## config.mk

```make
export PLATFORM = asap7
export DESIGN_NAME = packet_classifier
export DESIGN_NICKNAME = d
export VERILOG_FILES = /design/src/rtl/packet_classifier.sv
export SDC_FILE = /design/constraint.sdc
export NUM_CORES = 1
export LEC_CHECK = 0
export ABC_AREA = 1
export BUFFER_PORTS_ARGS = -buffer_cell BUFx2_ASAP7_75t_R
export CORE_ASPECT_RATIO = 0.8
export CORE_MARGIN = 1.2
export CORE_UTILIZATION = 55
export CORNER = BC
export DETAILED_ROUTE_END_ITERATION = 8
export PLACE_DENSITY = 0.86
export SLEW_MARGIN = 0
export SYNTH_ARGS = -nofsm -noshare
export SYNTH_HDL_FRONTEND = slang
export SYNTH_SLANG_ARGS = --single-unit
```

## constraint.sdc

```tcl
# times in ps, capacitances in fF
create_clock -name clk -period 520 [get_ports clk]
set_clock_uncertainty 10 [all_clocks]
set_input_delay 52 -clock clk [delete_from_list [all_inputs] [get_ports clk]]
set_output_delay 52 -clock clk [all_outputs]
set_load 1 [all_outputs]
```

## src/rtl/packet_classifier.sv

```systemverilog
// rtl/packet_classifier.sv - serial sync hunter, packet field extractor and rule-table classifier
module packet_classifier #(
    parameter int                SYNC_W   = 32,
    parameter logic [SYNC_W-1:0] SYNC     = 32'hA5A5A5A5,
    parameter int                PKT_BITS = 256,
    parameter int                PORT_OFS = 64,
    parameter int                SESS_OFS = 136,
    parameter int                NUM_CH   = 8,
    parameter int                CNT_W    = 8,
    parameter int                TOT_W    = 32,
    localparam int               IDX_W    = (NUM_CH > 1) ? $clog2(NUM_CH) : 1
) (
    input  logic                      clk,
    input  logic                      rst,
    input  logic                      data_in,
    input  logic                      data_valid,
    input  logic                      cfg_we,
    input  logic [IDX_W-1:0]          cfg_idx,
    input  logic [15:0]               cfg_port,
    input  logic                      cfg_en,
    input  logic                      clr_cnt,
    output logic [TOT_W-1:0]          total_cnt,
    output logic [TOT_W-1:0]          miss_cnt,
    output logic [NUM_CH*CNT_W-1:0]   pkt_cnt,
    output logic [NUM_CH*CNT_W-1:0]   sess_cnt,
    output logic                      pkt_done,
    output logic [15:0]               pkt_port,
    output logic [NUM_CH-1:0]         pkt_hit
);

    localparam int              BC_W     = $clog2(PKT_BITS + 1);
    localparam logic [BC_W-1:0] LAST_BIT = BC_W'(PKT_BITS - 1);
    localparam logic [BC_W-1:0] PORT_LO  = BC_W'(PORT_OFS);
    localparam logic [BC_W-1:0] PORT_HI  = BC_W'(PORT_OFS + 16);
    localparam logic [BC_W-1:0] SESS_LO  = BC_W'(SESS_OFS);
    localparam logic [BC_W-1:0] SESS_HI  = BC_W'(SESS_OFS + 8);

    typedef enum logic [1:0] {HUNT, CAPTURE, CLASSIFY} state_t;

    state_t            state_q, state_d;
    logic [SYNC_W-1:0] sync_q, sync_d;
    logic [BC_W-1:0]   bit_cnt_q, bit_cnt_d;
    logic [15:0]       port_q;
    logic [7:0]        sess_q;

    logic [15:0]       rule_port_q [NUM_CH];
    logic [NUM_CH-1:0] rule_en_q;
    logic [NUM_CH-1:0] seen_q;
    logic [7:0]        last_sess_q [NUM_CH];
    logic [CNT_W-1:0]  pkt_cnt_q   [NUM_CH];
    logic [CNT_W-1:0]  sess_cnt_q  [NUM_CH];
    logic [TOT_W-1:0]  total_q, miss_q;

    logic              pkt_done_q;
    logic [15:0]       pkt_port_q;
    logic [NUM_CH-1:0] pkt_hit_q;

    logic              classify, in_port, in_sess;
    logic              hit_any, sess_new;
    logic [IDX_W-1:0]  win_idx;
    logic [NUM_CH-1:0] hit_vec;

    always_ff @(posedge clk) begin
        if (rst) begin
            state_q   <= HUNT;
            sync_q    <= '0;
            bit_cnt_q <= '0;
        end else begin
            state_q   <= state_d;
            sync_q    <= sync_d;
            bit_cnt_q <= bit_cnt_d;
        end
    end

    always_comb begin
        state_d   = state_q;
        sync_d    = sync_q;
        bit_cnt_d = bit_cnt_q;
        case (state_q)
            HUNT: begin
                if (data_valid) begin
                    sync_d = {sync_q[SYNC_W-2:0], data_in};
                    if (sync_d == SYNC) begin
                        state_d   = CAPTURE;
                        bit_cnt_d = '0;
                    end
                end
            end
            CAPTURE: begin
                if (data_valid) begin
                    bit_cnt_d = bit_cnt_q + 1'b1;
                    if (bit_cnt_q == LAST_BIT) state_d = CLASSIFY;
                end
            end
            CLASSIFY: begin
                // The bit offered in this cycle is dropped; hunting restarts from a clean register.
                state_d = HUNT;
                sync_d  = '0;
            end
            default: state_d = HUNT;
        endcase
    end

    assign classify = (state_q == CLASSIFY);
    assign in_port  = (state_q == CAPTURE) && data_valid && (bit_cnt_q >= PORT_LO) && (bit_cnt_q < PORT_HI);
    assign in_sess  = (state_q == CAPTURE) && data_valid && (bit_cnt_q >= SESS_LO) && (bit_cnt_q < SESS_HI);

    always_ff @(posedge clk) begin
        if (rst) begin
            port_q <= '0;
            sess_q <= '0;
        end else begin
            if (in_port) port_q <= {port_q[14:0], data_in};
            if (in_sess) sess_q <= {sess_q[6:0], data_in};
        end
    end

    // Descending scan so the lowest matching index is the one left standing.
    always_comb begin
        hit_any = 1'b0;
        win_idx = '0;
        hit_vec = '0;
        for (int i = NUM_CH - 1; i >= 0; i--) begin
            if (rule_en_q[i] && (rule_port_q[i] == port_q)) begin
                hit_any = 1'b1;
                win_idx = IDX_W'(i);
            end
        end
        if (hit_any) hit_vec[win_idx] = 1'b1;
        sess_new = !seen_q[win_idx] || (sess_q > last_sess_q[win_idx]);
    end

    always_ff @(posedge clk) begin
        if (rst) begin
            total_q    <= '0;
            miss_q     <= '0;
            rule_en_q  <= '0;
            seen_q     <= '0;
            pkt_done_q <= 1'b0;
            pkt_port_q <= '0;
            pkt_hit_q  <= '0;
            for (int i = 0; i < NUM_CH; i++) begin
                rule_port_q[i] <= '0;
                last_sess_q[i] <= '0;
                pkt_cnt_q[i]   <= '0;
                sess_cnt_q[i]  <= '0;
            end
        end else begin
            pkt_done_q <= classify;
            if (classify) begin
                pkt_port_q <= port_q;
                pkt_hit_q  <= hit_vec;
            end
            if (clr_cnt) begin
                total_q <= '0;
                miss_q  <= '0;
                for (int i = 0; i < NUM_CH; i++) begin
                    pkt_cnt_q[i]  <= '0;
                    sess_cnt_q[i] <= '0;
                end
            end else if (classify) begin
                if (total_q != '1) total_q <= total_q + 1'b1;
                if (hit_any) begin
                    if (pkt_cnt_q[win_idx] != '1) pkt_cnt_q[win_idx] <= pkt_cnt_q[win_idx] + 1'b1;
                    if (sess_new) begin
                        if (sess_cnt_q[win_idx] != '1) sess_cnt_q[win_idx] <= sess_cnt_q[win_idx] + 1'b1;
                        last_sess_q[win_idx] <= sess_q;
                        seen_q[win_idx]      <= 1'b1;
                    end
                end else if (miss_q != '1) begin
                    miss_q <= miss_q + 1'b1;
                end
            end
            // A rule write overrides any same-cycle session update on that channel.
            if (cfg_we) begin
                rule_port_q[cfg_idx] <= cfg_port;
                rule_en_q[cfg_idx]   <= cfg_en;
                seen_q[cfg_idx]      <= 1'b0;
                last_sess_q[cfg_idx] <= '0;
            end
        end
    end

    for (genvar g = 0; g < NUM_CH; g++) begin : g_pack
        assign pkt_cnt[g*CNT_W +: CNT_W]  = pkt_cnt_q[g];
        assign sess_cnt[g*CNT_W +: CNT_W] = sess_cnt_q[g];
    end

    assign total_cnt = total_q;
    assign miss_cnt  = miss_q;
    assign pkt_done  = pkt_done_q;
    assign pkt_port  = pkt_port_q;
    assign pkt_hit   = pkt_hit_q;

endmodule

```

Word level (Yosys, flattened, before mapping)
Memories as Yosys holds them, arrays and structs flattened.
Index checks and enable logic that the tools add are counted.

operators by class
  $add $sub $neg = 5
  reduce and logical (&&, ||, !) cells = 31
  multiplexer cells = 99
  equal/unequal tests = 20
  magnitude comparators = 9
  bitwise operators = 20

operators by type and width
  cell                   number
  $mux 8                 27
  $eq 16x16->1           8
  $add 32x1->32 const B  2
  $ne 32x32->1 const B   2
  $pmux 31 s2            1
  $mux 1                 43
  $mux 3                 13
  $eq 32x32->1 const B   1
  $reduce_or 8->1        4
  $mux 31                1
  $mux 9                 3
  $pmux 9 s2             1
  $add 8x1->8 const B    2
  $mux 16                1
  $ne 8x8->1 const B     2
  $or 1x1->1             16
  $reduce_or 16->1       1
  $logic_and 1x1->1      15
  $add 9x1->9 const B    1
  $eq 9x8->1 const B     1
  $ge 9x7->1 const B     1
  $ge 9x8->1 const B     1
  $lt 9x7->1 const B     1
  $lt 9x8->1 const B     1
  other kinds (23)       35

word-level totals
  input bits = 26
  bits in writable memories = 320
  logic and storage cells = 200
  register bits after elaboration = 171
  output and inout bits = 217
  memories = 4

memory list
  memory       words  width  rd ports  clocked after Yosys merged registers in  wr ports  RTL line  text
  rule_port_q  8      16     8         0                                        8         46        logic [15:0] rule_port_q [NUM_CH];
  last_sess_q  8      8      1         0                                        8         49        logic [7:0] last_sess_q [NUM_CH];
  pkt_cnt_q    8      8      9         0                                        8         50        logic [CNT_W-1:0] pkt_cnt_q [NUM_CH];
  sess_cnt_q   8      8      9         0                                        8         51        logic [CNT_W-1:0] sess_cnt_q [NUM_CH];

Depth between registers and ports, before layout
Gate-level depths: netlist (run 1).
An unclocked memory read counts as a cell.

  word-level depth = 23
  gate-level depth with buffers = 29
  mapped depth without buffers = 26

Least setup slack after synthesis (run 1)
Ideal clock, no wire load.

  path kind = reg2reg
  from = reg port_q[8]
  to = mem sess_cnt_q[1][1]
  setup time = 13.7 ps
  data required time = 496.3 ps
  buffers on the path = 3
  stages on the path, launching flop included = 27
  setup slack = 11.5 ps
  period minus slack after synthesis = 508.5 ps
  arrival = 484.8 ps
  cells stage by stage = DFFHQNx1 INVx2 BUFx3 NOR2x1 NOR3x1 NAND2x1 NOR2x1 NAND2x1 OAI21x1 AOI21x1 OAI21x1 NAND2x2 NOR2x2 AOI22x1 AND3x1 NAND2x1 NAND3x1 NOR2x1 NAND2x1 NOR2x1 NAND2x1 NOR2x2 INVx2 BUFx3 BUFx3 NAND3x1 OAI21x1

RTL lines
  what                    RTL line  text
  start, declared         43        logic [15:0] port_q;
  start signal, assigned  113       if (in_port) port_q <= {port_q[14:0], data_in};
  end, declared           51

==> impl_metrics.env, run 1 <==
export IMPL_yosysTopAreaCell="DFFHQNx1"
export IMPL_die_x_um=32.3
export IMPL_routedWlPerCell_um=2.65
export IMPL_row_count=88
export IMPL_cp_max_fo=22
export IMPL_grt_max_degree=66
export IMPL_wl_m4_um=1640
export IMPL_avgSynthCellArea_um2=0.129
export IMPL_grt_usage_pct=13.0
export IMPL_vias=28800
export IMPL_cts_sinks=491
export IMPL_setup_viol=9
export IMPL_critPathRequiredTime_ps=574
export IMPL_async_reset_ff_share_pct=0
export IMPL_ios=243
export IMPL_m3_wirelength_um=4440
export IMPL_placed_cell_area_um2=414
export IMPL_intPower_uw=2080
export IMPL_yosysWarnings=1
export IMPL_drive_gt1_share_pct=25.9
export IMPL_hp_class="in -> reg"
export IMPL_routed_wl_um=9640
export IMPL_path_class="reg -> reg"
export IMPL_postLayoutCellArea_um2=439
export IMPL_syn_cell_area_um2=393
export IMPL_dp_slack_ps=-8.42
export IMPL_hpwl_um=6960
export IMPL_fmax_ghz=1.91
export IMPL_dieHeight_um=26.3
export IMPL_tightest_slew_ps=201
export IMPL_clk_path_buf_depth=3
export IMPL_synth_nets=3073
export IMPL_min_period_ps=523
export IMPL_gp_congestion=0.620
export IMPL_grt_overflow=0
export IMPL_path_clk_slew_ps=19
export IMPL_grt_pass1_vias=25200
export IMPL_m2_length_um=3320
export IMPL_sw_frac_of_total_pct=24.2
export IMPL_violations="negative setup slack"
export IMPL_maxCapViolCount=0
export IMPL_core_um2=708
export IMPL_power_total_uw=2750
export IMPL_peakVddDrop_uv=4080
export IMPL_area_growth_pct=11.6
export IMPL_clkPwrFrac_pct=41.1
export IMPL_crit_path_end_kind="flip-flop"
export IMPL_slew_viol_final=0
export IMPL_fin_ws_ps=-3.35
export IMPL_cp_start_kind="flip-flop"
export IMPL_ys_seq_area_share_pct=36.4
export IMPL_seqPwrFrac_pct=52.3
export IMPL_status="complete, but fails checks"
export IMPL_rsz0062_at_grt="true"
export IMPL_synthCells=3047
export IMPL_nets=3417
export IMPL_hold_viol=0
export IMPL_initial_core_util_pct=55.5
export IMPL_p_leak_uw=0.299
export IMPL_via_per_inst=7.93
export IMPL_cts_root_buf="BUFx8"
export IMPL_drtIter0Drc=620
export IMPL_clk_latency_ps=78
export IMPL_numCtsBuffers=25
export IMPL_cts_tree="built"
export IMPL_htree_levels=1
export IMPL_ant_nets=0
export IMPL_synth_ff_type="DFFHQNx1"
export IMPL_die_area_um2=850
export IMPL_powerDensity_nw_per_um2=6270
export IMPL_ys_ff_latch=491
export IMPL_period_share_pct=101
export IMPL_comb_power_share_pct=6.6
export IMPL_grt_pass1_wl_um=14200
export IMPL_p_sw_uw=666
export IMPL_drcViolationCount=0
export IMPL_diodes=0
export IMPL_dr_pass1_iters=4
export IMPL_ys_types=45
export IMPL_io_buffers=242
export IMPL_synth_top_area_share_pct=36.4
export IMPL_slew_headroom_pct=37.2
export IMPL_crit_arrival_ps=577
export IMPL_synth_area_leaders="DFFHQNx1 36%, NAND2x1 7.7%, NAND3x1 6.8%, INVx1 6.0%, AO22x1 5.8%"
==> critical path: stages (launching register included) <==
cell	delay, ps
DFFHQNx1	49
BUFx6f	22
XOR2x2	22
OR4x1	22
OR2x2	19
NOR2x2	14
NOR2x2	18
INVx2	13
NOR2x1	15
NAND2x1	22
AOI21x1	18
BUFx3	19
BUFx6f	19
AOI22x1	14
AND3x1	22
NAND2x1	13
NAND2x1	15
NOR2x1	17
NAND3x1	22
NOR3x1	18
AOI21x1	17
BUFx6f	22
BUFx12f	18
NAND3x1	13
OAI21x1	7
==> sequential cells by signal, summed over array words and instances (netlist names), 2 cells and up <==
name / flops
bit_cnt_q: 9
last_sess_q: 64
miss_cnt: 32
pkt_cnt_q: 64
pkt_hit: 8
pkt_port: 16
port_q: 16
rule_en_q: 8
rule_port_q: 128
seen_q: 8
sess_cnt_q: 64
sess_q: 8
state_q: 2
sync_q: 31
total_cnt: 32
==> synth_stat cells (9+ instances only) <==
cell type and n:
NOR2x1 226, DFFHQNx1 491, AOI22x1 54, BUFx3 28, OA211x2 38, BUFx2 100, AND2x2 86, INVx1 543
AO21x1 83, AND5x1 10, AND3x1 68, AO22x1 173, NAND3x1 166, OAI22x1 18, INVx2 11, XNOR2x2 45
BUFx6f 11, NOR2x2 11, NOR3x1 23, AOI21x1 112, NOR3x2 9, NAND2x1 345, OAI21x1 174, AND4x1 20
XOR2x2 48, NAND2x2 12, OA21x2 78
==> timing repair <==
item                       CTS  global route
setup buffers               18            50
gates resized for setup      5            36
hold endpoints to repair   139             0
hold buffers                51             0
pin swaps                    3            27
gates cloned                 0             2
setup endpoints to repair  157           192
==> per-layer routing <==
layer	share of wire (%)	global-route usage, %
M7	0	0
M6	0	0
M5	2.6	2.12
M4	17	4.03
M3	46	25.1
M2	34	32.4
==> cell type report <==
type                       instances  area (µm²)
fill                            3140         269
multi-input combinational       1846         212
sequential                       491         143
timing repair buffer             467        40.4
inverter                         559        24.9
clock buffer                      35        10.4
tap                              221        6.44
clock inverter                    11        1.66
timing repair inverter             1      0.0583
==> metrics by stage <==
stage                     setup TNS (ps)  hold slack (ps)  util, %  instances
final                              -17.9             4.29     62.0       3631
after global routing                -206            0.893     62.0       3631
after CTS                              0            0.505     61.1       3579
after detailed placement            -424             25.0     58.5       3464
after global placement                 0             24.7     58.5       3464
after floorplan                        0             24.0        -       3047
==> power by group through the flow <==
stage,registers (µW),clock network (µW),logic [µW]
global placement,1490,0,155
CTS,1440,1130,169
detailed placement,1490,0,155
finish,1440,1130,181
global route,1440,1170,185
floorplan,1490,0,122
==> placed cells by master, fill, tap and decap left out, types with 38 or more instances in the layout <==
master	count
INVx1	540
DFFHQNx1	488
NAND2x1	341
BUFx2	294
NOR2x1	223
OAI21x1	174
AO22x1	173
NAND3x1	166
AOI21x1	112
BUFx3	111
AND2x2	85
OA21x2	78
AO21x1	76
AND3x1	68
AOI22x1	54
BUFx6f	52
XOR2x2	48
XNOR2x2	45
OA211x2	38
==> cells by family (layout without fill, tap and decap cells) <==
group | after synthesis | count (layout) | share of synthesized area (%)
AOI/OAI and AO/OA | 755 | 755 | 22.9
DFF | 491 | 491 | 36.4
and+or+nand+nor | 993 | 993 | 26.8
xor gates and xnor gates | 98 | 98 | 4.02
buffers and inverters | 710 | 1073 | 9.85
==> worst paths after layout <==
| check | cells after the start | endpoint | startpoint | slack (ps) |
|---|---|---|---|---|
| hold reg to reg | 1 | pkt_cnt_q[2][0]$_SDFFCE_PN0P_ | pkt_cnt_q[2][0]$_SDFFCE_PN0P_ | 25 |
| setup / recovery | 24 | pkt_cnt_q[4][2]$_SDFFCE_PN0P_ | port_q[14]$_SDFFE_PP0P_ | -3 |
| hold / removal | 3 | rule_port_q[4][14]$_SDFFCE_PN0P_ | cfg_port[14] | 4 |
| setup reg to reg | 24 | pkt_cnt_q[4][2]$_SDFFCE_PN0P_ | port_q[14]$_SDFFE_PP0P_ | -3 |
(Power assumes the default switching activity.)
==> run 2: changes to the inputs <==
--- a/config.mk
+++ b/config.mk
@@ -13,6 +13,7 @@
 export CORNER = BC
 export DETAILED_ROUTE_END_ITERATION = 8
 export PLACE_DENSITY = 0.86
+export SETUP_SLACK_MARGIN = 20.0
 export SLEW_MARGIN = 0
 export SYNTH_ARGS = -nofsm -noshare
 export SYNTH_HDL_FRONTEND = slang
==> run 2 against run 1 <==
Effect of this change:
- the run now ends clean
- non-clock buffer count is 61 higher
- design area up 2.0%
- final cell count increased by 1.7%
- critical endpoint is now sess_cnt_q[3][3]$_SDFFCE_PN0P_
- sequential power about the same
- clock power is 5% lower
- global-route usage down 0.081 points
- critical path type unchanged
- largest cell class unchanged
- sequential share of layout area shrank 0.65 points
==> impl_metrics.env, run 2 (synthesis results as in run 1) <==
export IMPL_status="complete, no violations"
export IMPL_grt_pass1_vias=25300
export IMPL_critPathTopFamily="simple AND/OR/NAND/NOR gates"
export IMPL_die_area_um2=850
export IMPL_clk_path_buf_depth=3
export IMPL_cpMaxStageDelayCell="DFFHQNx2"
export IMPL_htree_levels=1
export IMPL_grt_overflow=0
export IMPL_largest_reg_flops=128
export IMPL_setup_viol=0
export IMPL_io_buffers=242
export IMPL_cts_root_buf="BUFx8"
export IMPL_hp_class="in -> reg"
export IMPL_critPathRequiredTime_ps=580
export IMPL_clk_latency_ps=81
export IMPL_slew_headroom_pct=22.9
export IMPL_r2r_end="sess_cnt_q[3][3]$_SDFFCE_PN0P_"
export IMPL_cpPeakStageDelay_ps=55
export IMPL_numCtsBuffers=25
export IMPL_hold_viol=0
export IMPL_gp_congestion=0.620
export IMPL_die_x_um=32.3
export IMPL_cts_sinks=491
export IMPL_top_register="rule_port_q"
export IMPL_row_count=88
export IMPL_initial_core_util_pct=55.5
export IMPL_grt_usage_pct=12.9
export IMPL_tightest_slew_ps=247
export IMPL_cts_tree="built"
export IMPL_drcViolationCount=0
export IMPL_via_per_inst=7.93
export IMPL_cp_max_fo=8
export IMPL_dieHeight_um=26.3
export IMPL_ios=243
export IMPL_final_common_cell="INVx1"
export IMPL_peakVddDrop_uv=3790
export IMPL_drive_gt1_share_pct=27.9
export IMPL_nets=3478
export IMPL_min_period_ps=514
export IMPL_grt_pass1_wl_um=14100
export IMPL_slew_viol_final=0
export IMPL_routedWlPerCell_um=2.70
export IMPL_path_class="reg -> reg"
export IMPL_routed_wl_um=9970
export IMPL_placed_cell_area_um2=413
export IMPL_cp_depth=26
export IMPL_crit_path_end_kind="flip-flop"
export IMPL_cp_num_buf_inv=5
export IMPL_grt_max_degree=57
export IMPL_ant_nets=0
export IMPL_dp_slack_ps=-12.0
export IMPL_core_um2=708
export IMPL_area_growth_pct=13.9
export IMPL_period_share_pct=98.9
export IMPL_cp_endpoint="sess_cnt_q[3][3]$_SDFFCE_PN0P_"
export IMPL_vias=29300
export IMPL_dr_pass1_iters=4
export IMPL_crit_arrival_ps=575
export IMPL_diodes=0
export IMPL_fill_cells=3069
export IMPL_cp_start_kind="flip-flop"
export IMPL_p_leak_uw=0.314
export IMPL_r2r_slack_ps=6
export IMPL_fmax_ghz=1.94
export IMPL_hpwl_um=6940
export IMPL_fin_ws_ps=5.53
export IMPL_rsz0062_at_grt="true"
export IMPL_postLayoutCellArea_um2=448
export IMPL_drtIter0Drc=570
export IMPL_layout_common_cells="536 x INVx1, 486 x DFFHQNx1, 336 x NAND2x1"
export IMPL_powerDensity_nw_per_um2=6040
export IMPL_path_clk_slew_ps=16
export IMPL_maxCapViolCount=0
export IMPL_reg2reg_from="port_q[12]$_SDFFE_PP0P_"
export IMPL_reg2regPathDepth=26
export IMPL_crit_start="port_q[12]$_SDFFE_PP0P_"
run 2: cell count changes in the layout (fill, tap and decap cells not counted), sizes merged:
| cell | delta |
|---|---|
| BUF | +66 |
| INV | -5 |
| CKINVDC | -1 |
run 2: per-layer routing:
metal | vias to the layer above | GRT usage (%) | routed length (µm)
M4 | 350 | 3.53 | 1650
M1 | 10700 | - | -
M6 | 4 | 0.0437 | 7
M3 | 2565 | 25.4 | 4630
M2 | 15600 | 31.7 | 3320
M5 | 15 | 2.53 | 355
M7 | - | 0 | 7
run 2: layout make-up:
class	instances	area [µm²]	area share, %
Tap cell	221	6.44	1.44
Clock buffer	40	9.90	2.21
Timing Repair inverter	1	0.0875	0.0195
Clock inverter	5	0.889	0.199
Multi-Input combinational cell	1846	214	47.7
Timing Repair Buffer	528	48.5	10.8
Sequential cell	491	143	32.0
Inverter	559	25.1	5.60
run 2: worst min path at each step:
stage | startpoint | endpoint | slack, ps | cells after the start
after CTS | data_valid | bit_cnt_q[0]$_SDFFE_PP0P_ | 1 | 3
after detailed placement | pkt_cnt_q[1][4]$_SDFFCE_PN0P_ | pkt_cnt_q[1][4]$_SDFFCE_PN0P_ | 25 | 1
after global routing | data_in | port_q[0]$_SDFFE_PP0P_ | 2 | 3
final | data_in | port_q[0]$_SDFFE_PP0P_ | 2 | 3
after floorplan | sess_cnt_q[3][6]$_SDFFCE_PN0P_ | sess_cnt_q[3][6]$_SDFFCE_PN0P_ | 24 | 1
after global placement | sess_cnt_q[7][4]$_SDFFCE_PN0P_ | sess_cnt_q[7][4]$_SDFFCE_PN0P_ | 25 | 1
run 2: worst reg2reg max path: stages (launching register included):
cell and delay [ps]:
DFFHQNx2 55, INVx5 14, BUFx3 22, OAI22x1 10, NOR2x1 11, NAND2x1 14
NOR2x1 12, NAND2x1 17, OAI21x1 13, AOI21x1 13, OAI21x1 20, NAND2x2 24
BUFx6f 17, NOR2x2 15, AOI22x1 21, OA21x2 19, NAND2x1 11, NAND3x1 21
NOR2x1 19, NAND2x1 19, NOR2x1 18, NAND2x2 17, NOR2x2 19, BUFx6f 25
OAI21x1 15, BUFx6f 19, OAI21x1 16
run 2: timing repair:
item                       in CTS  in global routing
hold endpoints to repair      139                  1
hold buffers                   44                  1
setup endpoints to repair     192                199
gates cloned                    1                  9
setup buffers                  39                 91
pin swaps                      26                109
gates resized for setup        32                110
run 2: where the power goes:
group          switching (µW)  internal, µW  leakage [µW]
Sequential               7.40          1430        0.0812
Clock                     527           543        0.0103
Combinational             124          72.7         0.222
Total                     659          2050         0.314
run 2: stage by stage:
step / power (µW) / util (%) / TNS [ps] / instances / hold WS (ps)
final: 2710 / 63.2 / 0 / 3691 / 2.19
after global routing: 2740 / 63.2 / -12.9 / 3691 / 1.96
after CTS: 2680 / 61.2 / 0 / 3590 / 0.952
after detailed placement: 1640 / 58.4 / -691 / 3461 / 25.0
after global placement: 1640 / 58.4 / -146 / 3461 / 24.7
after floorplan: 1610 / - / 0 / 3047 / 24.0
